### config.mk
export PLATFORM = ihp-sg13g2
export DESIGN_NAME = uart_rx
export DESIGN_NICKNAME = d
export VERILOG_FILES = /design/src/rtl/uart_rx.sv
export SDC_FILE = /design/constraint.sdc
export NUM_CORES = 1
export LEC_CHECK = 0
export BUFFER_PORTS_ARGS = -buffer_cell sg13g2_buf_2
export CAP_MARGIN = 20
export CORE_ASPECT_RATIO = 0.8
export CORE_MARGIN = 20
export CORE_UTILIZATION = 57
export DETAILED_ROUTE_END_ITERATION = 10
export GPL_ROUTABILITY_DRIVEN = 1
export PLACE_DENSITY = 0.82
export SETUP_SLACK_MARGIN = 0.5
export SLEW_MARGIN = 20
export SYNTH_ARGS = -nofsm -noshare
export SYNTH_HDL_FRONTEND = slang
export SYNTH_SLANG_ARGS = --single-unit
### constraint.sdc
create_clock -name clk -period 1.9 [get_ports clk]
set_clock_uncertainty 0.2 [all_clocks]
set_input_delay 0.19 -clock clk [delete_from_list [all_inputs] [get_ports clk]]
set_output_delay 0.19 -clock clk [all_outputs]
set_load 0.1 [all_outputs]
### src/rtl/uart_rx.sv
// UART receiver: 8 data bits, LSB first, one stop bit, optional even parity.
// Build-time option: define UART_RX_PARITY_EN to add an even-parity bit after the data
// bits (8E1). Without it the frame is 8N1 and parity_err is tied low.
module uart_rx #(
  parameter int unsigned CLK_HZ = 12000000,
  parameter int unsigned BAUD   = 115200
) (
  input  logic       clk,
  input  logic       rst,
  input  logic       rx,
  output logic [7:0] data,
  output logic       valid,
  output logic       frame_err,
  output logic       parity_err,
  output logic       busy
);

  localparam int unsigned CLKS_PER_BIT = CLK_HZ / BAUD;
  localparam int unsigned HALF_BIT     = CLKS_PER_BIT / 2;
  localparam int unsigned TW           = (CLKS_PER_BIT > 1) ? $clog2(CLKS_PER_BIT) : 1;

`ifdef UART_RX_PARITY_EN
  typedef enum logic [2:0] {StIdle, StStart, StData, StParity, StStop, StBreak} state_e;
`else
  typedef enum logic [2:0] {StIdle, StStart, StData, StStop, StBreak} state_e;
`endif

  state_e        state_q, state_d;
  logic          rx_meta_q, rxs_q, rxs_prev_q;
  logic [TW-1:0] timer_q, timer_d;
  logic [2:0]    bitcnt_q, bitcnt_d;
  logic [7:0]    shift_q, shift_d;
  logic [7:0]    data_q, data_d;
  logic          valid_q, valid_d;
  logic          ferr_q, ferr_d;
  logic          par_bad;

`ifdef UART_RX_PARITY_EN
  logic          perr_q, perr_d;
  logic          par_bad_q, par_bad_d;
  assign par_bad = par_bad_q;
`else
  assign par_bad = 1'b0;
`endif

  // Two-flop synchronizer plus one delayed copy for falling-edge detection.
  always_ff @(posedge clk or posedge rst) begin
    if (rst) begin
      rx_meta_q  <= 1'b1;
      rxs_q      <= 1'b1;
      rxs_prev_q <= 1'b1;
    end else begin
      rx_meta_q  <= rx;
      rxs_q      <= rx_meta_q;
      rxs_prev_q <= rxs_q;
    end
  end

  // State, bit timer, shift register and registered output pulses.
  always_ff @(posedge clk or posedge rst) begin
    if (rst) begin
      state_q   <= StIdle;
      timer_q   <= '0;
      bitcnt_q  <= '0;
      shift_q   <= '0;
      data_q    <= '0;
      valid_q   <= 1'b0;
      ferr_q    <= 1'b0;
`ifdef UART_RX_PARITY_EN
      perr_q    <= 1'b0;
      par_bad_q <= 1'b0;
`endif
    end else begin
      state_q   <= state_d;
      timer_q   <= timer_d;
      bitcnt_q  <= bitcnt_d;
      shift_q   <= shift_d;
      data_q    <= data_d;
      valid_q   <= valid_d;
      ferr_q    <= ferr_d;
`ifdef UART_RX_PARITY_EN
      perr_q    <= perr_d;
      par_bad_q <= par_bad_d;
`endif
    end
  end

  // Next-state logic: sample mid-start after half a bit, then every full bit period.
  always_comb begin
    state_d   = state_q;
    timer_d   = timer_q;
    bitcnt_d  = bitcnt_q;
    shift_d   = shift_q;
    data_d    = data_q;
    valid_d   = 1'b0;
    ferr_d    = 1'b0;
`ifdef UART_RX_PARITY_EN
    perr_d    = 1'b0;
    par_bad_d = par_bad_q;
`endif
    unique case (state_q)
      StIdle: begin
        timer_d  = '0;
        bitcnt_d = '0;
`ifdef UART_RX_PARITY_EN
        par_bad_d = 1'b0;
`endif
        if (rxs_prev_q && !rxs_q) state_d = StStart;
      end
      StStart: begin
        if (timer_q == TW'(HALF_BIT - 1)) begin
          timer_d = '0;
          // Line back high at mid-start: treat as a glitch.
          state_d = rxs_q ? StIdle : StData;
        end else begin
          timer_d = timer_q + 1'b1;
        end
      end
      StData: begin
        if (timer_q == TW'(CLKS_PER_BIT - 1)) begin
          timer_d  = '0;
          shift_d  = {rxs_q, shift_q[7:1]};
          bitcnt_d = bitcnt_q + 3'd1;
          if (bitcnt_q == 3'd7) begin
`ifdef UART_RX_PARITY_EN
            state_d = StParity;
`else
            state_d = StStop;
`endif
          end
        end else begin
          timer_d = timer_q + 1'b1;
        end
      end
`ifdef UART_RX_PARITY_EN
      StParity: begin
        if (timer_q == TW'(CLKS_PER_BIT - 1)) begin
          timer_d = '0;
          // Even parity: parity bit equals XOR of the data bits.
          if (rxs_q != ^shift_q) begin
            perr_d    = 1'b1;
            par_bad_d = 1'b1;
          end
          state_d = StStop;
        end else begin
          timer_d = timer_q + 1'b1;
        end
      end
`endif
      StStop: begin
        if (timer_q == TW'(CLKS_PER_BIT - 1)) begin
          timer_d = '0;
          if (rxs_q) begin
            if (!par_bad) begin
              data_d  = shift_q;
              valid_d = 1'b1;
            end
            state_d = StIdle;
          end else begin
            // A parity-failed frame already reported its one error pulse.
            ferr_d  = !par_bad;
            state_d = StBreak;
          end
        end else begin
          timer_d = timer_q + 1'b1;
        end
      end
      StBreak: begin
        if (rxs_q) state_d = StIdle;
      end
      default: state_d = StIdle;
    endcase
  end

  assign data      = data_q;
  assign valid     = valid_q;
  assign frame_err = ferr_q;
  assign busy      = (state_q != StIdle);
`ifdef UART_RX_PARITY_EN
  assign parity_err = perr_q;
`else
  assign parity_err = 1'b0;
`endif

endmodule

### ihp-sg13g2_excerpts/config.mk
# From ihp-sg13g2/config.mk (excerpt)
# The design's config.mk overrides what is set with ?=.
export DONT_USE_CELLS += \
sg13g2_lgcp_1 \
sg13g2_sighold \
sg13g2_slgcp_1 \
sg13g2_dfrbp_2
export MIN_ROUTING_LAYER    ?= Metal2
export MAX_ROUTING_LAYER    ?= Metal5
### ihp-sg13g2_excerpts/tech.lef
# From ihp-sg13g2/lef/sg13g2_tech.lef (excerpt)
LAYER Metal1
  TYPE ROUTING ;
  DIRECTION HORIZONTAL ;
  PITCH 0.42 ;
  WIDTH 0.16 ;
END Metal1
LAYER Metal2
  TYPE ROUTING ;
  DIRECTION VERTICAL ;
  PITCH 0.48 ;
  WIDTH 0.20 ;
END Metal2
LAYER Metal3
  TYPE ROUTING ;
  DIRECTION HORIZONTAL ;
  PITCH 0.42 ;
  WIDTH 0.20 ;
END Metal3
LAYER Metal4
  TYPE ROUTING ;
  DIRECTION VERTICAL ;
  PITCH 0.48 ;
  WIDTH 0.20 ;
END Metal4
LAYER Metal5
  TYPE ROUTING ;
  DIRECTION HORIZONTAL ;
  PITCH 0.42 ;
  WIDTH 0.20 ;
END Metal5
# From ihp-sg13g2/lef/sg13g2_stdcell.lef (excerpt)
SITE CoreSite
  CLASS CORE ;
  SIZE 0.48 BY 3.78 ;
END CoreSite
### ihp-sg13g2_excerpts/setRC.tcl
# From ihp-sg13g2/setRC.tcl (excerpt)
# kohm/um and pF/um, for estimates until the routed wires are extracted.
set_layer_rc -layer Metal2 -resistance 2.53519E-03 -capacitance 1.69121E-04
set_layer_rc -layer Metal3 -resistance 1.54329E-03 -capacitance 1.82832E-04
set_layer_rc -layer Metal4 -resistance 6.31424E-04 -capacitance 1.66454E-04
set_layer_rc -layer Metal5 -resistance 6.84051E-04 -capacitance 8.57431E-05
set_wire_rc -signal -resistance 2.07259E-03 -capacitance 1.73072E-04
set_wire_rc -clock -resistance 2.48603E-03 -capacitance 1.44812E-04
### ihp-sg13g2_excerpts/cells.lib
/* Excerpt of the cell library that the flow read, with its values unchanged. It holds, for a
   selection of cell families, the type with the most instances after synthesis of run 1. Some cells
   of the worst setup path after layout of run 1 are included. Delay tables are given for some arcs
   of that path. Everything else is left out. */
/* ihp-sg13g2/lib/sg13g2_stdcell_typ_1p20V_25C.lib */
library (sg13g2_stdcell_typ_1p20V_25C) {
  delay_model : table_lookup;
  capacitive_load_unit (1,pf);
  leakage_power_unit : "1pW";
  time_unit : "1ns";
  voltage_unit : "1V";
  nom_temperature : 25;
  nom_voltage : 1.2;
  operating_conditions (sg13g2_stdcell_typ_1p20V_25C) {
    process : 1;
    temperature : 25;
    voltage : 1.2;
  }
  lu_table_template (TIMING_DELAY_7x7ds1) {
    variable_1 : input_net_transition;
    variable_2 : total_output_net_capacitance;
  }
  cell (sg13g2_buf_4) {
    area : 14.5152;
    pin (X) {
      direction : "output";
      function : "A";
      timing () {
        related_pin : "A";
        timing_sense : positive_unate;
        timing_type : combinational;
        cell_rise (TIMING_DELAY_7x7ds1) {
          index_1 ("0.0186, 0.0966, 0.174, 0.3294, 0.6408, 1.263, 2.5074");
          index_2 ("0.001, 0.0936, 0.156, 0.2592, 0.432, 0.72, 1.2");
          values ( \
            "0.0708627, 0.146472, 0.190494, 0.262318, 0.382614, 0.582578, 0.915767", \
            "0.112562, 0.189354, 0.233147, 0.305124, 0.425221, 0.625319, 0.958699", \
            "0.142069, 0.221334, 0.264958, 0.336668, 0.456993, 0.657009, 0.989728", \
            "0.186016, 0.270647, 0.313167, 0.384914, 0.504516, 0.704125, 1.03711", \
            "0.250398, 0.343617, 0.387176, 0.458528, 0.576566, 0.774763, 1.10751", \
            "0.343592, 0.452729, 0.497676, 0.567669, 0.685707, 0.882699, 1.21466", \
            "0.476174, 0.609273, 0.659483, 0.731131, 0.84833, 1.04444, 1.3752" \
          );
        }
      }
    }
    pin (A) {
      direction : "input";
      capacitance : 0.00370215;
    }
  }
  cell (sg13g2_dfrbpq_1) {
    area : 48.9888;
    cell_leakage_power : 510.516;
    pin (Q) {
      direction : "output";
      function : "IQ";
      timing () {
        related_pin : "CLK";
        timing_sense : non_unate;
        timing_type : rising_edge;
        cell_rise (TIMING_DELAY_7x7ds1) {
          index_1 ("0.0186, 0.0966, 0.174, 0.3294, 0.6408, 1.263, 2.5074");
          index_2 ("0.001, 0.0234, 0.039, 0.0648, 0.108, 0.18, 0.3");
          values ( \
            "0.156312, 0.221556, 0.264872, 0.336742, 0.456284, 0.655461, 0.98727", \
            "0.193883, 0.259702, 0.303134, 0.374646, 0.494267, 0.693571, 1.02603", \
            "0.219552, 0.28525, 0.328671, 0.400172, 0.519756, 0.718981, 1.05283", \
            "0.258003, 0.323679, 0.367198, 0.438686, 0.558207, 0.75734, 1.0894", \
            "0.313349, 0.378983, 0.422406, 0.494019, 0.613563, 0.812697, 1.14462", \
            "0.389671, 0.455303, 0.498808, 0.570266, 0.689911, 0.889149, 1.22102", \
            "0.492522, 0.55849, 0.601935, 0.673454, 0.793027, 0.992345, 1.32417" \
          );
        }
      }
    }
    pin (CLK) {
      direction : "input";
      capacitance : 0.00276968;
    }
    pin (D) {
      direction : "input";
      capacitance : 0.00141962;
    }
    pin (RESET_B) {
      direction : "input";
      capacitance : 0.00508666;
    }
    ff (IQ,IQN) {
      clear : "RESET_B'";
      clocked_on : "CLK";
      next_state : "D";
    }
  }
  cell (sg13g2_inv_1) {
    area : 5.4432;
    cell_leakage_power : 63.0032;
    pin (Y) {
      direction : "output";
      function : "!(A)";
    }
    pin (A) {
      direction : "input";
      capacitance : 0.00286745;
    }
  }
  cell (sg13g2_mux2_1) {
    area : 18.144;
    cell_leakage_power : 246.339;
    pin (X) {
      direction : "output";
      function : "(!S*A0)+(S*A1)";
    }
    pin (A0) {
      direction : "input";
      capacitance : 0.00278055;
    }
    pin (A1) {
      direction : "input";
      capacitance : 0.00288461;
    }
    pin (S) {
      direction : "input";
      capacitance : 0.00505031;
    }
  }
  cell (sg13g2_nor2_1) {
    area : 7.2576;
    cell_leakage_power : 82.9235;
    pin (Y) {
      direction : "output";
      function : "!(A+B)";
    }
    pin (A) {
      direction : "input";
      capacitance : 0.00304068;
    }
    pin (B) {
      direction : "input";
      capacitance : 0.00291906;
    }
  }
  cell (sg13g2_o21ai_1) {
    area : 9.072;
    cell_leakage_power : 126.64;
    pin (Y) {
      direction : "output";
      function : "!((A1+A2)*B1)";
    }
    pin (A1) {
      direction : "input";
      capacitance : 0.00337155;
    }
    pin (A2) {
      direction : "input";
      capacitance : 0.0033406;
    }
    pin (B1) {
      direction : "input";
      capacitance : 0.00320963;
    }
  }
}
### Use of the excerpt's cells after synthesis of run 1

Instances and area
* dfrbpq_1: count 34, area of all instances 1665.6 um^2
* mux2_1: count 17, area of all instances 308.4 um^2
* inv_1: count 12, area of all instances 65.3 um^2
* nor2_1: count 9, area of all instances 65.3 um^2
* o21ai_1: count 8, area of all instances 72.6 um^2
* buf_4: count 1, area of all instances 14.5 um^2
* types not in the excerpt (25): count 65, area of all instances 664.0 um^2
* all cells: count 146, area of all instances 2855.8 um^2

### Cell delays on the worst setup path of the routed design of run 1

Loads are pin plus wire capacitance. Wire resistance can move a delay away from a plain table lookup.

* path type: register -> register
* clock arrival at the launching flip-flop: 0.2153 ns

Arcs
* dfrbpq_1: timing arc CLK to Q, edge in and out rise to rise, input wire delay 0.0000 ns, slew at the input 0.0376 ns, fanout 5, load capacitance 0.0267 pF, cell delay 0.2398 ns
* nand2_2: timing arc A to Y, edge in and out rise to fall, input wire delay 0.0004 ns, slew at the input 0.1141 ns, fanout 5, load capacitance 0.0246 pF, cell delay 0.1163 ns
* or2_2: timing arc A to X, edge in and out fall to fall, input wire delay 0.0003 ns, slew at the input 0.0964 ns, fanout 4, load capacitance 0.0191 pF, cell delay 0.1823 ns
* nor4_2: timing arc B to Y, edge in and out fall to rise, input wire delay 0.0001 ns, slew at the input 0.0556 ns, fanout 1, load capacitance 0.0049 pF, cell delay 0.1417 ns
* buf_4: timing arc A to X, edge in and out rise to rise, input wire delay 0.0000 ns, slew at the input 0.1089 ns, fanout 8, load capacitance 0.0552 pF, cell delay 0.1618 ns
* mux2_1: timing arc S to X, edge in and out rise to fall, input wire delay 0.0011 ns, slew at the input 0.0716 ns, fanout 1, load capacitance 0.0083 pF, cell delay 0.1827 ns

* data arrival time: 1.2419 ns
* data required time: 1.7984 ns
* setup slack: 0.5564 ns

==> results of run 1 <==
==> what timing repair did <==
| action | CTS | global route |
|---|---|---|
| gates resized for setup | 6 | 7 |
| pin swaps | 0 | 6 |
| endpoints found under the setup margin | 17 | 16 |
| setup buffers | 1 | 12 |
| hold endpoints to repair | 1 | 0 |
| hold buffers | 1 | 0 |
==> cells in the mapped netlist (2+ instances only) <==
cell,count,area share
a21o_1,2,0.0089
a21oi_1,3,0.0095
a221oi_1,2,0.010
a22oi_1,3,0.011
and2_1,5,0.016
buf_1,3,0.0076
buf_2,2,0.0064
dfrbpq_1,34,0.58
inv_1,12,0.023
mux2_1,17,0.11
nand2_1,6,0.015
nand2b_1,3,0.0095
nand3_1,7,0.022
nand3b_1,2,0.0089
nand4_1,3,0.011
nor2_1,9,0.023
nor2b_1,4,0.013
nor3_1,4,0.013
nor4_1,4,0.015
o21ai_1,8,0.025
or2_1,2,0.0064
xor2_1,2,0.010
==> state kept, by name, summed over array words and instances, names as in the netlist <==
register    count
state_q         3
bitcnt_q        3
rxs_prev_q      1
valid           1
rx_meta_q       1
frame_err       1
rxs_q           1
timer_q         7
shift_q         8
data            8
==> cell families (layout without fill, tap and decap cells) <==
group | Yosys count | after routing | share of synthesized area
xor+xnor | 3 | 3 | 0.0152
compound gates | 18 | 18 | 0.0654
other cells | 1 | 1 | 0.00254
flops | 34 | 34 | 0.583
simple gates | 55 | 55 | 0.184
buf+inv | 18 | 65 | 0.0419
mux | 17 | 17 | 0.108
==> stage by stage <==
stage	std cells	total power [mW]	util	worst slack, ps	area, um2
final	193	1.73	0.698	556	3320
after global routing	193	1.80	0.698	478	3320
after CTS	181	1.70	0.676	507	3220
after detailed placement	164	1.34	0.630	381	3000
after global placement	164	1.33	0.630	448	3000
after floorplan	146	1.30	-	525	2860
==> critical path, cell delays in order, from the launching register on <==
cell      delay [ps]
dfrbpq_1         240
nand2_2          120
or2_2            180
nor4_2           140
buf_4            160
mux2_1           180
==> final cells by class <==
type	count	area [um2]
clock buffers	9	131
clock inverters	6	32.7
tie cells	1	7.26
inverters	12	67.1
flip-flops and latches	34	1670
repair buffers	38	336
fillers	206	1440
multi-input cells	93	1080
==> how the worst min path moves through the flow <==
stage                     startpoint  endpoint  slack, ps
after floorplan            rx_meta_q     rxs_q        -20
after global placement     rx_meta_q     rxs_q         -9
after detailed placement   rx_meta_q     rxs_q        -10
after CTS                  rx_meta_q     rxs_q          7
after global routing       rx_meta_q     rxs_q         10
final                      rx_meta_q     rxs_q          4
==> layer usage <==
layer	up-vias	routed length (um)
Metal3	40	2040
Metal4	0	276
Metal2	574	2290
Metal5	-	0
Metal1	618	-
==> power by group <==
group | internal [mW] | switching, mW
registers | 1.07 | 0.0576
clock network | 0.183 | 0.169
logic | 0.116 | 0.137
total | 1.37 | 0.364
==> results.cfg, run 1 <==
[placement]
gp_congestion = 0.484
port_buffers = 13
dpl.hpwl_um = 3090

[sta]
max_freq_mhz = 744
tightestPinTransition_ps = 231
fin_crit_ps = 1340
hold_viol_final = 0
slew_headroom = 0.908
drv_fanout = 0
rsz0062_at_grt = false
setup_tns_ps = 0
drv_slew = 0
period_share = 0.707
hold_ws_ps = 4.35
finalSetupViolCount = 0

[logic_synthesis]
synth-seq-cells = 34
yosysSeqAreaShare = 0.583
syn_area_per_cell_um2 = 19.6
synthCells = 146
synth_top_flop_cell = dfrbpq_1
ys_types = 31
ys_warn_count = 1
syn_nets = 149
synth_area_mm2 = 0.00286

[critical_path]
r2r-start = timer_q[1]
critPathLaunch = timer_q[1]
crit_fanout = 8
crit_path_end_kind = register
start_kind = register
path_class = reg -> reg
rrSetupSlack_ps = 560
worstReg2RegEnd = shift_q[5]
crit_end = shift_q[5]
cp.required_ps = 1800
reg2regPathDepth = 5
cp_data_arrival_time_ps = 1240

[layout]
drive_gt1_frac = 0.202
mostFrequentLayoutCell = dfrbpq_1
n_antenna_cell = 0
layout_common_cells = 31 x dfrbpq_1, 18 x buf_1, 17 x inv_1, 17 x mux2_1, 16 x buf_2
nets = 192
syn_to_final_growth_pct = 16.3

[floorplan]
core_mm2 = 0.00476
die_h_um = 103
dieArea_mm2 = 0.0123
die_width_um = 119
num_rows = 16
start_util = 0.600
taps = 0
pin_count = 15

[detailed_routing]
drt-total-wl_um = 4600
ant_nets = 0
wl_per_cell_um = 23.8
drc_errors = 0
drtIter0Drc = 101
vias = 1232
viasPerCell = 6.38
dr.pass1.iters = 4

[clocking]
clk_latency_ps = 220
h-tree-depth = 3
clockBufferDepth = 2
cts.sinks = 34
tritoncts = built
cts_buffers = 9
cts-root-buf = buf_4
path_clk_slew_ps = 40

[grt]
grt_first_pass_wirelength_um = 7180
grt-ovfl-total = 0
gr-usage-metal4 = 0
first_global_vias = 1221
top_usage_layer = Metal2
grt_use_total = 0.0538
grt_use_metal2 = 0.136
grt_max_degree = 9
use_metal3 = 0.0857
grt_antenna_before_repair = 0

[worst_hold_path]
whs_path_depth = 0
worstHoldPathType = reg -> reg

[power_and_ir_drop]
ir_drop_mv = 3.48
p_per_area_mw_per_mm2 = 521
power_leakage_nw = 110

[flow_run]
maxCapViolCount = 0

[run_status]
status = complete, no violations
Note: power is estimated with default switching activity, not from simulation.
==> inputs of run 2 (changes only) <==
--- a/config.mk
+++ b/config.mk
@@ -9,10 +9,10 @@
 export CAP_MARGIN = 20
 export CORE_ASPECT_RATIO = 0.8
 export CORE_MARGIN = 20
-export CORE_UTILIZATION = 57
+export CORE_UTILIZATION = 52
 export DETAILED_ROUTE_END_ITERATION = 10
 export GPL_ROUTABILITY_DRIVEN = 1
-export PLACE_DENSITY = 0.82
+export PLACE_DENSITY = 0.79
 export SETUP_SLACK_MARGIN = 0.5
 export SLEW_MARGIN = 20
 export SYNTH_ARGS = -nofsm -noshare
==> constraint.sdc (replaced) <==
create_clock -name clk -period 1.2 [get_ports clk]
set_clock_uncertainty 0.2 [all_clocks]
set_input_delay 0.12 -clock clk [delete_from_list [all_inputs] [get_ports clk]]
set_output_delay 0.12 -clock clk [all_outputs]
set_load 0.1 [all_outputs]
==> run 2 against run 1 <==
Compared with the run above:
- the flow now finishes with violations (negative hold slack, negative setup slack)
- cell count rose by 16%
- setup slack got worse by 670 ps
- non-clock buffer count increased by 31
- critical path depth unchanged
- hold slack got worse by 73 ps
- sequential cell count unchanged
- largest cell class unchanged
- power increased by 72%
- register-to-register slack lost 670 ps
- die area rose by 6.1%
- combinational power rose to 2.6 times the previous value
- sequential share of layout area is 9.6 points lower
- largest power group unchanged
==> results.cfg, run 2 (synthesized netlist as in run 1, its figures left out) <==
[placement]
dpl.hpwl_um = 3450
placed_cell_area_mm2 = 0.00319
port_buffers = 13
gp_congestion = 0.492

[critical_path]
crit_end = state_q[0]
cp_data_arrival_time_ps = 1180
start_kind = register
worstReg2RegEnd = state_q[0]
crit_path_end_kind = register
cp.required_ps = 1060
reg2regPathDepth = 5
critPathLaunch = timer_q[4]
crit_fanout = 3
path_class = reg -> reg
r2r-start = timer_q[4]
rrSetupSlack_ps = -110

[floorplan]
die_width_um = 123
start_util = 0.572
pin_count = 15
num_rows = 16
die_h_um = 106
taps = 0
core_mm2 = 0.00499
dieArea_mm2 = 0.0131

[clocking]
cts.sinks = 34
cts-root-buf = buf_4
clk_latency_ps = 220
cts_buffers = 9
tritoncts = built
clockBufferDepth = 2
h-tree-depth = 3
path_clk_slew_ps = 50
cts_hold_buf = 1

[layout]
syn_to_final_growth_pct = 45.7
drive_gt1_frac = 0.326
finalInstanceArea_mm2 = 0.00416
mostFrequentLayoutCell = buf_1
layout_common_cells = 38 x buf_1, 18 x dfrbpq_1, 17 x mux2_1, 16 x dfrbpq_2, 14 x inv_1
post-route-util = 0.833
nets = 223
n_antenna_cell = 0

[detailed_routing]
viasPerCell = 6.60
wl_metal4_um = 657
dr.pass1.iters = 4
wl_per_cell_um = 29.5
vias = 1479
drt-total-wl_um = 6600
ant_nets = 0
wl_metal3_um = 2450
drtIter0Drc = 152
drc_errors = 0
routedLengthmetal2_um = 3490

[grt]
first_global_vias = 1341
grt_max_degree = 9
grt_first_pass_wirelength_um = 8810
grt_antenna_before_repair = 0
grt-ovfl-total = 0
grt_use_total = 0.0625

[sta]
finalSetupViolCount = 27
worst_slack_ps = -114
drv_slew = 0
hold_viol_final = 4
hold_ws_ps = -68.9
drv_fanout = 0
slew_headroom = 0.907
period_share = 1.10
max_freq_mhz = 761
rsz0062_at_grt = true
tightestPinTransition_ps = 234
fin_crit_ps = 1310

[power_and_ir_drop]
power_leakage_nw = 103
design_power_total_mw = 2.97
p_per_area_mw_per_mm2 = 715
ir_drop_mv = 14.9

[run_status]
status = finished with violations
violations = negative hold slack, negative setup slack

[worst_hold_path]
worstHoldPathType = in -> async

[flow_run]
maxCapViolCount = 0
==> run 2: cell types whose count changed in the layout (fill, tap and decap cells not counted), moves of 2 or more <==
cell,delta
nor4_1,-2
buf_2,-8
buf_1,+20
dfrbpq_2,+13
dfrbpq_1,-13
buf_8,+9
nor3_2,+2
inv_1,-3
inv_4,+3
nor3_1,-2
buf_16,+10
nor4_2,+2
==> run 2: where the power goes <==
part | internal (mW) | switching, mW
sequential | 1.70 | 0.0461
clock | 0.290 | 0.292
combinational | 0.294 | 0.356
total | 2.28 | 0.694
==> run 2: routing by layer <==
metal   vias up  track usage  share of wire
Metal5        -            0              0
Metal4        0      0.00415           0.10
Metal1      684            -              -
Metal3       99       0.0863           0.37
Metal2      696        0.174           0.53
==> run 2: worst min path at each step <==
| stage | to | slack, ps | cells after the start |
|---|---|---|---|
| floorplan | rx_meta_q | -30 | 1 |
| global placement | rxs_q | -10 | 0 |
| detailed placement | rxs_q | -10 | 0 |
| CTS | rxs_q | -80 | 2 |
| global route | rxs_q | -80 | 2 |
| finish | rxs_q | -70 | 2 |
==> run 2: worst max-delay path: stages (launching register included) <==
cell and delay (ps):
dfrbpq_2 190, nand3b_1 180, buf_1 120, nor4_2 160, nand3_1 140, a221oi_1 170
==> run 2: what timing repair did <==
item	CTS	global route
setup buffers	19	9
endpoints found under the setup margin	42	42
hold endpoints to repair	5	3
pin swaps	20	9
resized for setup	56	11
==> run 2: metrics by stage <==
stage,TNS (ps),instances,worst slack (ps)
2_1_floorplan,-1120,146,-129
3_3_place_gp,-190,180,-28.1
3_5_place_dp,-359,180,-42.2
4_1_cts,-366,215,-46.7
5_1_grt,-3500,224,-162
6_report,-2000,224,-114
==> run 2: area by class of cell <==
type	instances	area, um2
Fill cell	135	833
Clock buffer	9	131
Multi-Input combinational cell	93	1130
Clock inverter	6	32.7
Inverter	12	94.3
Timing Repair Buffer	69	1070
Sequential cell	34	1690
Tie cell	1	7.26
